`config.mk`:
```
export PLATFORM = asap7
export DESIGN_NAME = interrupt_controller_n
export DESIGN_NICKNAME = d
export VERILOG_FILES = /design/src/rtl/interrupt_controller_n.sv
export SDC_FILE = /design/constraint.sdc
export NUM_CORES = 1
export LEC_CHECK = 0
export BUFFER_PORTS_ARGS = -buffer_cell BUFx2_ASAP7_75t_R
export CORE_MARGIN = 2
export CORE_UTILIZATION = 46
export CORNER = TC
export CTS_CLUSTER_DIAMETER = 8
export CTS_CLUSTER_SIZE = 12
export DETAILED_ROUTE_END_ITERATION = 10
export GPL_TIMING_DRIVEN = 0
export PLACE_DENSITY_LB_ADDON = 0.25
export SYNTH_ARGS = -nofsm -noshare
export SYNTH_HDL_FRONTEND = slang
export SYNTH_SLANG_ARGS = --single-unit
```
`constraint.sdc`:
```
# times in ps, capacitances in fF
create_clock -name clock_i -period 240 [get_ports clock_i]
set_input_delay 36 -clock clock_i [delete_from_list [all_inputs] [get_ports clock_i]]
set_output_delay 36 -clock clock_i [all_outputs]
set_load 0.5 [all_outputs]
```
`src/rtl/interrupt_controller_n.sv`:
```
// Interrupt controller for the 8051 core: edge/level capture, two-level priority
// arbitration, in-service tracking with high-over-low preemption and RETI unwinding.
module interrupt_controller_n #(
    parameter int         NUM_SRC    = 5,
    parameter logic [7:0] VEC_BASE   = 8'h03,
    parameter logic [7:0] VEC_STRIDE = 8'h08
) (
    input  logic               clock_i,
    input  logic               reset_i,
    input  logic               int_en_i,
    input  logic [NUM_SRC-1:0] src_req_i,
    input  logic [NUM_SRC-1:0] src_mask_i,
    input  logic [NUM_SRC-1:0] src_prio_i,
    input  logic [NUM_SRC-1:0] src_edge_i,
    input  logic               int_ack_i,
    input  logic               int_reti_i,
    output logic               int_o,
    output logic [7:0]         int_vec_o,
    output logic [NUM_SRC-1:0] int_sel_o,
    output logic [NUM_SRC-1:0] pending_o,
    output logic [1:0]         in_service_o
);

    logic [NUM_SRC-1:0] src_prev_q, src_prev_d;
    logic [NUM_SRC-1:0] pending_q, pending_d;
    logic               int_q, int_d;
    logic [7:0]         int_vec_q, int_vec_d;
    logic [NUM_SRC-1:0] int_sel_q, int_sel_d;
    logic [1:0]         in_service_q, in_service_d;

    logic [NUM_SRC-1:0] new_edge;
    logic [NUM_SRC-1:0] req;
    logic [NUM_SRC-1:0] elig;
    logic [NUM_SRC-1:0] elig_hi;
    logic [NUM_SRC-1:0] elig_lo;
    logic [NUM_SRC-1:0] grp;
    logic [NUM_SRC-1:0] win_oh;
    logic               win_hi;
    logic               found;
    logic               allowed;
    logic               ack_fire;
    logic [7:0]         win_vec;
    logic [7:0]         vec_tab [NUM_SRC];

    // Vector table is constant; the multiply wraps modulo 256 by construction.
    for (genvar gi = 0; gi < NUM_SRC; gi++) begin : g_vec
        assign vec_tab[gi] = VEC_BASE + VEC_STRIDE * 8'(gi);
    end

    always_comb begin
        new_edge = src_edge_i & src_req_i & ~src_prev_q;
        req      = (src_edge_i & pending_q) | (~src_edge_i & src_req_i);
        elig     = req & src_mask_i & {NUM_SRC{int_en_i}};
        elig_hi  = elig & src_prio_i;
        elig_lo  = elig & ~src_prio_i;
        win_hi   = |elig_hi;
        grp      = win_hi ? elig_hi : elig_lo;

        win_oh  = '0;
        win_vec = 8'h00;
        found   = 1'b0;
        for (int i = 0; i < NUM_SRC; i++) begin
            if (grp[i] && !found) begin
                win_oh[i] = 1'b1;
                win_vec   = vec_tab[i];
                found     = 1'b1;
            end
        end

        // A running high-level ISR blocks everything; a low-level one admits only high.
        allowed = found & ~in_service_q[1] & (~in_service_q[0] | win_hi);
        ack_fire = int_ack_i & int_q;

        src_prev_d = src_req_i;
        // A fresh edge in the ack cycle is OR-ed last so it survives the clear.
        pending_d  = (pending_q & ~(ack_fire ? (int_sel_q & src_edge_i) : '0)) | new_edge;

        in_service_d = in_service_q;
        if (int_reti_i) begin
            if (in_service_d[1]) in_service_d[1] = 1'b0;
            else                 in_service_d[0] = 1'b0;
        end
        if (ack_fire) begin
            if (|(int_sel_q & src_prio_i)) in_service_d[1] = 1'b1;
            else                           in_service_d[0] = 1'b1;
        end

        int_d     = allowed & ~int_ack_i;
        int_vec_d = allowed ? win_vec : 8'h00;
        int_sel_d = allowed ? win_oh : '0;
    end

    always_ff @(posedge clock_i) begin
        if (reset_i) begin
            src_prev_q   <= '0;
            pending_q    <= '0;
            int_q        <= 1'b0;
            int_vec_q    <= 8'h00;
            int_sel_q    <= '0;
            in_service_q <= 2'b00;
        end else begin
            src_prev_q   <= src_prev_d;
            pending_q    <= pending_d;
            int_q        <= int_d;
            int_vec_q    <= int_vec_d;
            int_sel_q    <= int_sel_d;
            in_service_q <= in_service_d;
        end
    end

    assign int_o        = int_q;
    assign int_vec_o    = int_vec_q;
    assign int_sel_o    = int_sel_q;
    assign pending_o    = pending_q;
    assign in_service_o = in_service_q;

endmodule

```
**After elaboration in Yosys (flattened, before gate mapping)**

Cells that the tools add are included.

- Input bits: 25
- Memories: 0
- Bits in latches: 0
- Register bits after elaboration: 26
- Output and inout bits: 21
- Memory bits (writable): 0
- Memory bits (read-only): 0
- Word-level logic and storage cells: 68

- Add/subtract/negate cells: 0
- Multiply operators: 0
- Shifts and indexed selects: 0
- Eq/ne operators: 0
- Magnitude comparators: 0
- Muxes and demuxes: 21
- Div/mod/pow operators: 0
- Reductions and logical operators: 13
- Bitwise logic cells: 26

Operator list:

| operator | count |
|---|---|
| bitwise AND 5 bit | 11 |
| two-way mux 6 bit | 4 |
| inverter 5 bit | 4 |
| two-way mux 1 bit | 12 |
| two-way mux 5 bit | 2 |
| bitwise OR 5 bit | 2 |
| OR reduction 5 bit | 2 |
| two-way mux 2 bit | 3 |
| OR reduction 6 bit | 1 |
| bitwise AND 1 bit | 4 |
| logical AND 1 bit | 4 |
| logical NOT 1 bit | 4 |
| inverter 1 bit | 4 |
| OR reduction 3 bit | 1 |
| OR reduction 2 bit | 1 |
| bitwise OR 1 bit | 1 |

**Logic depth before layout (Yosys ltp)**

Gate-level depths: netlist (run 1).

- Depth after elaboration: 25
- Gate-level depth with buffers: 9
- Depth with buffers taken out: 7

**Worst setup path after synthesis (run 1)**

No wires, ideal clock.

- Path kind: register to register
- Start: reg pending_q[0], in the netlist pending_o[0]
- End: reg int_vec_q[3], in the netlist int_vec_o[3]
- Buffers on the path: 1
- Required time: 225.1 ps
- Library setup time: 14.9 ps
- Cell stages (with the launch flop): 9
- Period minus slack after synthesis: 273.7 ps
- Slack: -33.7 ps
- Arrival: 258.8 ps
- Cells stage by stage: DFFHQNx1 -> INVx4 -> AND2x4 -> OA211x2 -> BUFx6f -> OR3x2 -> OAI21x1 -> AND4x2 -> OR2x6

- Word-level cells in the longest chain between the ends: 24
- Elaborated cells on any way between the ends: 29
- Those cells by class: 9 x mux; 10 x bitwise; 10 x reduce/logical

Ends and longest elaborated chain:

| element | line | RTL |
|---|---|---|
| start: declaration | 25 | `logic [NUM_SRC-1:0] pending_q, pending_d;` |
| start signal: assignment | 103 | `pending_q <= pending_d;` |
| bitwise AND 5 bit * | 52 | `req = (src_edge_i & pending_q) \| (~src_edge_i & src_req_i);` |
| bitwise OR 5 bit * | 52 |  |
| bitwise AND 5 bit * (2 in series) | 53 | `elig = req & src_mask_i & {NUM_SRC{int_en_i}};` |
| bitwise AND 5 bit | 54 | `elig_hi = elig & src_prio_i;` |
| OR reduction 5 bit | 56 | `win_hi = \|elig_hi;` |
| two-way mux 5 bit | 57 | `grp = win_hi ? elig_hi : elig_lo;` |
| two-way mux 1 bit | 63 | `if (grp[i] && !found) begin` |
| logical NOT 1 bit | 63 |  |
| [... 6 more ...] | n/a |  |
| logical AND 1 bit | 63 |  |
| two-way mux 1 bit | 63 |  |
| logical NOT 1 bit | 63 |  |
| logical AND 1 bit | 63 |  |
| two-way mux 1 bit | 63 |  |
| bitwise AND 1 bit (2 in series) | 71 | `allowed = found & ~in_service_q[1] & (~in_service_q[0] \| win_hi);` |
| inverter 1 bit (no source line) | n/a |  |
| OR reduction 3 bit (no source line) | n/a |  |
| end signal: assignment | 105 | `int_vec_q <= int_vec_d;` |
| end: declaration | 27 | `logic [7:0] int_vec_q, int_vec_d;` |

Mark *: on every way between the ends. The rest lies on a longest branch, timed or not.
A chain may end at the register's enable or synchronous reset.

**Worst setup path after layout (run 1)**

Ends and elaborated chain as after synthesis.

==> impl_results.md, run 1 <==
* Slew HR at 84.0%
* Status: finished with violations
* Die area at 102 µm²
* HPWL after DPL at 331 µm
* Worst slew pin tran at 51.3 ps
* Synthesis Warnings at 1
* Fin cells at 242
* Worst path max stage delay at 66 ps
* Multi-input gate area at 8.97 µm²
* Register area at 6.12 µm²
* GRT Resource Usage Total at 4.63%
* Synth Flop Type: DFFHQNx1
* Failing checks: setup timing
* Fmax at 3680 MHz
* DR pass1 iterations at 2
* Final count of negative-setup-slack endpoints at 9
* Synth area leaders: DFFHQNx1 36%, AND2x2 8.2%, INVx1 5.9%, OA21x2 4.2%, NAND2x1 3.6%
* Worst skew pair latency at 47 ps
* Final ANT Viol Nets at 0
* Share of cells above drive strength 1 at 54.0%
* Fin. Hold Viols at 0
* WP data arrival at 312 ps
* RD Place Congestion at 0.537
* Starting Density at 47.7%
* Diode count at 0
* Vias in the first global route at 1322
* VDD IR max at 2.47 mV
* Placed cell count at 232
* CTS tree: done
* Sequential cell area fraction in the yosys report at 35.7%
* Dpl ws at -40.8 ps
* Cell accounting for the most synthesized area: DFFHQNx1
* # DRC at 0
* Adder-Cell Fraction of Synth Area at 0%
* Layout Skew at 3.77 ps
* CP Class: reg2reg
* P per Cell Area at 9410 nW/µm²
* Nets@finish at 224
* Top cell type's share of synthesized area at 35.7%
* GR Overflow Total at 0
* DRT iter0 DRCs at 14
* CTS sink count at 21
* Mean post-synth cell area at 0.119 µm²
* Core Region at 35.9 µm²
* MaxCap Viol Count at 0
* Lkg Pwr at 21.9 nW
* DP Area at 21.6 µm²
* Hold Path Class: in2reg
* Asr flop ratio synth at 0%
* FILL cells at 205
* WL final at 391 µm
* Post-synthesis cell type count at 34
* Area Overhead vs Synth at 31.2%
* Synth Instances at 144
* Family with the most delay on the worst path: simple AND/OR/NAND/NOR gates
* Ports at 46
* Ratio of final minimum period to clock period at 113%
* Crit path cell chain: INVx4, AND2x4, OA211x2, OR3x2, OAI21x1, AND4x2, OR2x6
* Critical Path Slowest Stage Cell: DFFHQNx1
* Die Y at 10.1 µm
* Vias per Instance at 5.61
* Final WS setup at -31.8 ps
* Worst Setup End Kind: register
* Root buf cell: BUFx2
* Simple-gate share of the synthesized area at 29.3%
* Synth Register Bits at 21
* WL per Instance at 1.62 µm
* Area fraction in compound gates after synthesis at 22.6%
* H-tree depth at 1
* CP startpoint kind: register
* CP max FO at 6
* Total CTS buffers at 3
* Fin area at 22.5 µm²
* Buf/Inv on CP at 1
* Chip width at 10.1 µm
* RSZ-0062 raised after global routing: true
* First-pass GRT wire length at 600 µm
* Largest family of logic cells by synthesized area: simple AND/OR/NAND/NOR gates
* Clock Path Buffers at 2
* Vias at 1357
* Post-synthesis xor/xnor area fraction at 0%
* Clock Pin Slew Worst Setup and Hold Paths at 36 ps
* Min Tclk post-route at 272 ps
* Pwr Total at 0.212 mW
* CP required at 280 ps
* PortBufs at 42
* Synthesized area at 17.1 µm²
* Fin. max-slew vios at 0
* Row count at 22
* Largest net degree at the start of global routing at 12
## layout make-up
class	instances	area share (%)
Multi-Input combinational cell	86	39.9
Sequential cell	21	27.2
Timing Repair Buffer	49	16.8
Inverter	28	5.96
Tap cell	44	5.70
Buffer	7	2.59
Clock buffer	4	1.30
Tie cell	3	0.583
## registers in the layout (all words and copies together) (netlist names)
| signal | flops |
|---|---|
| in_service_o | 2 |
| int_o | 1 |
| int_sel_o | 4 |
| int_vec_o | 4 |
| pending_o | 5 |
| src_prev_q | 5 |
## synth_stat cells, types with 2 or more instances
library cell  instances
AND2x2               16
AND2x4                3
NAND2x1               7
NOR2x1                3
DFFHQNx1             21
OAI21x1               4
AO21x1                5
INVx2                 3
OR3x1                 6
OA21x2                7
INVx1                23
AO32x1                5
BUFx2                 6
AOI21x1               3
OA211x2               5
AND3x1                4
BUFx6f                2
OR2x2                 4
OR3x2                 2
## cells in the final DEF (no fill, tap or decap), types with 2 or more instances in the layout
| cell type | netlist | routed |
|---|---|---|
| NAND2x1 | 7 | 7 |
| AO32x1 | 5 | 5 |
| OA21x2 | 7 | 7 |
| BUFx3 | 0 | 4 |
| INVx1 | 23 | 23 |
| BUFx6f | 2 | 3 |
| NOR2x1 | 3 | 3 |
| OAI21x1 | 4 | 4 |
| OR3x1 | 6 | 6 |
| AND2x2 | 16 | 15 |
| TIELOx1 | 1 | 3 |
| INVx2 | 3 | 3 |
| AND2x4 | 3 | 4 |
| OA211x2 | 5 | 5 |
| AO21x1 | 5 | 5 |
| AND3x1 | 4 | 4 |
| OR2x2 | 4 | 4 |
| OR3x2 | 2 | 2 |
| DFFHQNx1 | 21 | 21 |
| AOI21x1 | 3 | 3 |
| BUFx2 | 6 | 53 |
## path summary, 6_finish.rpt
path	endpoint	from	slack (ps)	cells past startpoint
worst max-delay path	int_vec_o[3]	pending_o[0]	-32	7
worst min-delay path	src_prev_q[1]	src_req_i[1]	5	2
worst max register to register	int_vec_o[3]	pending_o[0]	-32	7
worst min register to register	pending_o[4]	src_prev_q[4]	71	2
## per-stage QoR
step,util (%),setup TNS [ps],hold slack (ps)
floorplan,-,-93.3,33.2
global placement,60.1,-184,52.2
detailed placement,60.1,-197,52.4
CTS,62.4,-149,5.33
global route,62.6,-186,2.73
finish,62.6,-141,4.93
## kinds of logic after synthesis
family / count (synthesis)
AO/OA/AOI/OAI: 34
buffers and inverters: 36
flip-flops: 21
other: 1
AND/OR/NAND/NOR: 52
## per-layer routing
metal  GRT usage (%)  part of all wire [%]  vias up  wire (µm)
M7                 0                     0        -          0
M6                 0                     0        0          0
M4              2.98                    13       24         49
M3              8.90                    44       74        173
M1                 -                     -      579          -
M5              2.20                   6.6        0         26
M2              8.68                    36      680        142
## what timing repair did
| item | in CTS | in global routing |
|---|---|---|
| setup buffers | 5 | 1 |
| gates resized for setup | 3 | 0 |
| pin swaps | 7 | 8 |
| setup endpoints to repair | 9 | 9 |
| hold buffers | 1 | 0 |
| endpoints found under the hold margin | 1 | 0 |
## where the power goes
group | internal (mW) | leakage [nW] | switching (mW) | total [mW]
Sequential | 0.109 | 4.70 | 0.00222 | 0.111
Clock | 0.0171 | 0.273 | 0.0312 | 0.0483
Combinational | 0.0295 | 16.9 | 0.0231 | 0.0526
Total | 0.155 | 21.9 | 0.0566 | 0.212
Power figures use the tool's default switching activity.
==> inputs of run 2 (changes only) <==
==> constraint.sdc (replaced) <==
# times in ps, capacitances in fF
create_clock -name clock_i -period 240 [get_ports clock_i]
set_input_delay 36 -clock clock_i [delete_from_list [all_inputs] [get_ports clock_i]]
set_output_delay 36 -clock clock_i [all_outputs]
set_load 1 [all_outputs]
==> impl_results.md, run 2 (synthesis gave the netlist of run 1 again) <==
* DP Area at 21.6 µm² (unchanged)
* CP required at 280 ps (about the same)
* P per Cell Area at 9550 nW/µm² (+1.4%)
* Area Overhead vs Synth at 29.3%
* DR pass1 iterations at 2 (unchanged)
* Layout Skew at 3.88 ps (+0.106 ps)
* Total CTS buffers at 3 (unchanged)
* Status: finished with violations
* GR Overflow Total at 0 (unchanged)
* Chip width at 10.1 µm (unchanged)
* Lkg Pwr at 21.4 nW (-2.4%)
* Final ANT Viol Nets at 0 (unchanged)
* Clock Path Buffers at 2 (unchanged)
* Die area at 102 µm² (unchanged)
* CP max FO at 6 (unchanged)
* Most common library cell in the layout ignoring fill and taps: BUFx2
* FILL cells at 226 (+10%)
* TNS Setup at -115 ps (+25.9 ps)
* Clock share of power at 23.1% (+0.3 points)
* Failing checks: setup timing
* Clock Pin Slew Worst Setup and Hold Paths at 36 ps (about the same)
* Root buf cell: BUFx2
* Switching share of power at 27.3% (+0.59 points)
* Share of cells above drive strength 1 at 53.3% (-0.71 points)
* Vias in the first global route at 1348 (+2.0%)
* Fin. max-slew vios at 0 (unchanged)
* WL final at 387 µm (-1.0%)
* Diode count at 0 (unchanged)
* First-pass GRT wire length at 623 µm (+3.8%)
* Reg power frac at 52.4% (about the same)
* Most frequent cells in the layout: 53 x BUFx2, 23 x INVx1, 21 x DFFHQNx1, 15 x AND2x2
* PortBufs at 42 (unchanged)
* CTS tree: done
* # DRC at 0 (unchanged)
* Switching pwr at 0.0578 mW (+2.2%)
* Die Y at 10.1 µm (unchanged)
* Hold Path Class: in2reg
* WL per Instance at 1.62 µm (+0.22%)
* CTS sink count at 21 (unchanged)
* Vias at 1364 (+0.52%)
* MaxCap Viol Count at 0 (unchanged)
* WP data arrival at 311 ps (about the same)
* Fin cells at 239 (-1.2%)
* DRT iter0 DRCs at 15 (+1)
* GRT Resource Usage Total at 4.79% (+0.16 points)
* Worst slew pin tran at 49.7 ps (-1.57 ps)
* CP Class: reg2reg
* CP startpoint kind: register
* Largest net degree at the start of global routing at 12 (unchanged)
* Internal power at 0.154 mW (-0.84%)
* Ratio of final minimum period to clock period at 113% (-0.40 points)
* RD Place Congestion at 0.535 (-0.22%)
* Worst skew pair latency at 48 ps (about the same)
* Fin. Hold Viols at 0 (unchanged)
* HPWL after DPL at 332 µm (+0.18%)
* Worst Setup End Kind: register
* Final count of negative-setup-slack endpoints at 9 (unchanged)
* Starting Density at 47.7% (unchanged)
* Placed cell count at 232 (unchanged)
* Fmax at 3690 MHz (+0.35%)
* VDD IR max at 3.03 mV (+22%)
* Nets@finish at 221 (-1.3%)
* Fin area at 22.2 µm² (-1.4%)
* Core Region at 35.9 µm² (unchanged)
* Row count at 22 (unchanged)
* Vias per Instance at 5.71 (+1.8%)
* Slew HR at 84.5% (+0.49 points)
* H-tree depth at 1 (unchanged)
* Ports at 46 (unchanged)
* Min Tclk post-route at 271 ps (-0.961 ps)
* Final WS setup at -30.8 ps (+0.961 ps)
* Combinational share of power at 24.5% (-0.3 points)
* RSZ-0062 raised after global routing: true
* Hold_ws at 4.55 ps (-0.380 ps)
## run 2: changes by cell type in the layout (fill, tap and decap cells not counted)
cell and delta:
BUFx6f -1, BUFx3 -2
## run 2: what timing repair did
| action | in CTS | in global routing |
|---|---|---|
| hold buffers | 1 | 0 |
| pin swaps | 12 | 9 |
| gates resized for setup | 4 | 0 |
| endpoints found under the setup margin | 9 | 9 |
| hold endpoints to repair | 1 | 0 |
| setup buffers | 4 | 0 |
| gates cloned | 0 | 0 |
## run 2: cell type report
class                      instances  area, µm²  share of cell area [%]
sequential                        21       6.12                    27.6
timing repair buffer              47       3.60                    16.2
tie                                3      0.131                   0.592
multi-input combinational         86       8.97                    40.4
clock buffer                       4      0.292                    1.31
inverter                          28       1.34                    6.05
buffer                             6      0.437                    1.97
tap                               44       1.28                    5.79
## run 2: final timing paths
path                 start       endpoint  slack, ps  cells past startpoint
min           src_req_i[4]  src_prev_q[4]          5                      2
max reg2reg   pending_o[0]   int_vec_o[3]        -31                      7
min reg2reg  src_prev_q[4]   pending_o[4]         71                      2
max           pending_o[0]   int_vec_o[3]        -31                      7
## run 2: worst max-delay path, stage by stage, from the launching register on
cell	delay, ps
DFFHQNx1	66
INVx4	11
AND2x4	19
OA211x2	40
OR3x2	45
OAI21x1	20
AND4x2	39
OR2x6	22
## run 2: per-layer routing
metal  wire length (µm)  track usage, %
M2                  140            9.42
M3                  168            8.77
M4                   51            3.26
M5                   26            2.16
M6                    0               0
M7                    0               0
## run 2: through the flow
step	total power [mW]	util [%]	setup WS, ps
2_1_floorplan	0.149	-	-28.4
3_3_place_gp	0.165	60.1	-39.0
3_5_place_dp	0.166	60.1	-40.0
4_1_cts	0.213	61.7	-32.5
5_1_grt	0.219	61.7	-35.3
6_report	0.212	61.7	-30.8
## run 2: power groups by stage
stage               Clock (mW)  Combinational [mW]  Sequential (mW)
floorplan                    0              0.0333            0.115
global placement             0              0.0500            0.115
detailed placement           0              0.0506            0.115
CTS                     0.0493              0.0523            0.111
global route            0.0532              0.0547            0.111
finish                  0.0489              0.0519            0.111
==> inputs of run 3 (changes only) <==
--- a/config.mk
+++ b/config.mk
@@ -7,12 +7,13 @@
 export LEC_CHECK = 0
 export BUFFER_PORTS_ARGS = -buffer_cell BUFx2_ASAP7_75t_R
 export CORE_MARGIN = 2
-export CORE_UTILIZATION = 46
+export CORE_UTILIZATION = 51
 export CORNER = TC
 export CTS_CLUSTER_DIAMETER = 8
 export CTS_CLUSTER_SIZE = 12
 export DETAILED_ROUTE_END_ITERATION = 10
 export GPL_TIMING_DRIVEN = 0
+export HOLD_SLACK_MARGIN = 6.0
 export PLACE_DENSITY_LB_ADDON = 0.25
 export SYNTH_ARGS = -nofsm -noshare
 export SYNTH_HDL_FRONTEND = slang
==> constraint.sdc (replaced) <==
# times in ps, capacitances in fF
create_clock -name clock_i -period 260 [get_ports clock_i]
set_input_delay 39 -clock clock_i [delete_from_list [all_inputs] [get_ports clock_i]]
set_output_delay 39 -clock clock_i [all_outputs]
set_load 1 [all_outputs]
==> impl_results.md, run 3 (synthesis gave the netlist of run 1 again) <==
* Status: finished with violations
* Failing checks: setup timing
* RSZ-0062 raised after global routing: true
* Layout Skew at 3.83 ps (-0.0456 ps)
* CP required at 300 ps (+20 ps)
* WL final at 385 µm (-0.52%)
* GRT Resource Usage Total at 4.74% (-0.048 points)
* Fin. Hold Viols at 0 (unchanged)
* Placed cell count at 228 (-1.7%)
* R2r setup slk at -6 ps (+25 ps)
* HPWL after DPL at 328 µm (-1.1%)
* Final WS setup at -5.59 ps (+25.2 ps)
* Pwr Total at 0.196 mW (-7.6%)
* Vias at 1398 (+2.5%)
* Die Y at 9.80 µm (-3.0%)
* H-tree depth at 1 (unchanged)
* M3 Usage GRT at 8.31% (-0.46 points)
* PortBufs at 42 (unchanged)
* Worst Setup End Kind: register
* CP startpoint kind: register
* Starting Density at 55.5% (+7.7 points)
* Critical Path Slowest Stage Cell: DFFHQNx1
* Final ANT Viol Nets at 0 (unchanged)
* DRT iter0 DRCs at 17 (+2)
* RD Place Congestion at 0.511 (-4.6%)
* Final core occ at 72.1% (+10 points)
* Nets@finish at 225 (+1.8%)
* Ratio of final minimum period to clock period at 102% (-11 points)
* Endpoint of the worst hold path: src_prev_q[0]
* Die area at 96.0 µm² (-6.0%)
* R2R cell count at 7 (unchanged)
* P per Cell Area at 8780 nW/µm² (-8.0%)
* Diode count at 0 (unchanged)
* First-pass GRT wire length at 593 µm (-4.8%)
* GR Util M4 at 3.86% (+0.60 points)
* R2R Path End: int_vec_o[3]
* Slew HR at 82.2% (-2.2 points)
* Most frequent cells in the layout: 57 x BUFx2, 23 x INVx1, 21 x DFFHQNx1, 15 x AND2x2
* Fin cells at 239 (unchanged)
* Vias per Instance at 5.85 (+2.5%)
* CP Class: reg2reg
* Core Region at 30.9 µm² (-14%)
* CTS tree: done
* Hold_ws at 9.37 ps (+4.81 ps)
* M2 usage at 9.09% (-0.33 points)
* Fmax at 3770 MHz (+2.0%)
* Lkg Pwr at 21.5 nW (+0.59%)
* MaxCap Viol Count at 0 (unchanged)
* WL per Instance at 1.61 µm (-0.52%)
* # DRC at 0 (unchanged)
* Worst skew pair latency at 47 ps (about the same)
* Root buf cell: BUFx2
* Cell count of the worst hold path at 2 (unchanged)
* Share of cells above drive strength 1 at 54.3% (+0.94 points)
* Worst path max stage delay at 66 ps (about the same)
* Fin. max-slew vios at 0 (unchanged)
* Clock Pin Slew Worst Setup and Hold Paths at 36 ps (about the same)
* Ports at 46 (unchanged)
* Chip width at 9.80 µm (-3.0%)
* Most used routing layer: M2
* WP data arrival at 306 ps (-5 ps)
* Most common library cell in the layout ignoring fill and taps: BUFx2
* Worst slew pin tran at 56.9 ps (+7.20 ps)
* GR Overflow Total at 0 (unchanged)
* Fin area at 22.3 µm² (+0.53%)
* Crit path cell chain: INVx4, AND2x4, OA211x2, OR3x2, OAI21x1, AND4x2, OR2x6
* Vias in the first global route at 1276 (-5.3%)
* Area Overhead vs Synth at 30.0%
* Largest net degree at the start of global routing at 12 (unchanged)
* HP Start: src_req_i[0]
* Min Tclk post-route at 266 ps (-5.20 ps)
* Hold Path Class: in2reg
* Critical R2R Launch: pending_o[0]
* Row count at 20 (-9.1%)
* Final count of negative-setup-slack endpoints at 1 (-8)
* VDD IR max at 5.44 mV (+80%)
* DR pass1 iterations at 4 (+2)
* Clock Path Buffers at 2 (unchanged)
* Total CTS buffers at 3 (unchanged)
* CP max FO at 5 (-1)
* CTS sink count at 21 (unchanged)
* DP Area at 21.5 µm² (-0.54%)
run 3: timing repair:
action | CTS | global route
setup buffers | 2 | 2
resized for setup | 1 | 1
endpoints found under the hold margin | 1 | 4
hold buffers | 1 | 4
endpoints found under the setup margin | 5 | 4
gates cloned | 0 | 0
pin swaps | 6 | 9
run 3: critical path, delay by kind of cell (launching register included):
| family | cells | cell delay (ps) |
|---|---|---|
| buffers and inverters | 1 | 11 |
| and+or+nand+nor | 4 | 123 |
| DFF | 1 | 66 |
| AOI/OAI and AO/OA | 2 | 58 |
run 3: final cells by class:
class                      instances  area (µm²)
buffer                             6       0.437
clock buffer                       4       0.292
fill                             175        8.62
inverter                          28        1.34
multi-input combinational         86        8.97
sequential                        21        6.12
tap                               40        1.17
tie                                3       0.131
timing repair buffer              51        3.83
run 3: power by group:
part | internal (mW) | leakage [nW] | switching (mW) | total (mW)
sequential | 0.100 | 4.70 | 0.00205 | 0.102
clock | 0.0157 | 0.273 | 0.0291 | 0.0449
combinational | 0.0264 | 16.5 | 0.0221 | 0.0485
run 3: worst max-delay path by stage:
stage | startpoint | to | slack (ps)
CTS | pending_o[0] | int_vec_o[3] | -12
global placement | int_en_i | int_vec_o[3] | -22
finish | pending_o[0] | int_vec_o[3] | -6
floorplan | pending_o[0] | int_vec_o[3] | -9
detailed placement | int_en_i | int_vec_o[3] | -23
global route | pending_o[0] | int_vec_o[3] | -13
run 3: stage by stage:
step / worst slack (ps) / TNS, ps
after floorplan: -8.59 / -8.78
after global placement: -22.3 / -52.5
after detailed placement: -23.0 / -57.5
after CTS: -12.1 / -12.1
after global routing: -13.3 / -14.7
final: -5.59 / -5.59
run 3: routing by layer:
| metal | part of all wire, % | wire, µm |
|---|---|---|
| M7 | 0 | 0 |
| M5 | 5.5 | 21 |
| M4 | 15 | 58 |
| M3 | 43 | 164 |
| M2 | 36 | 140 |
| M6 | 0 | 0 |
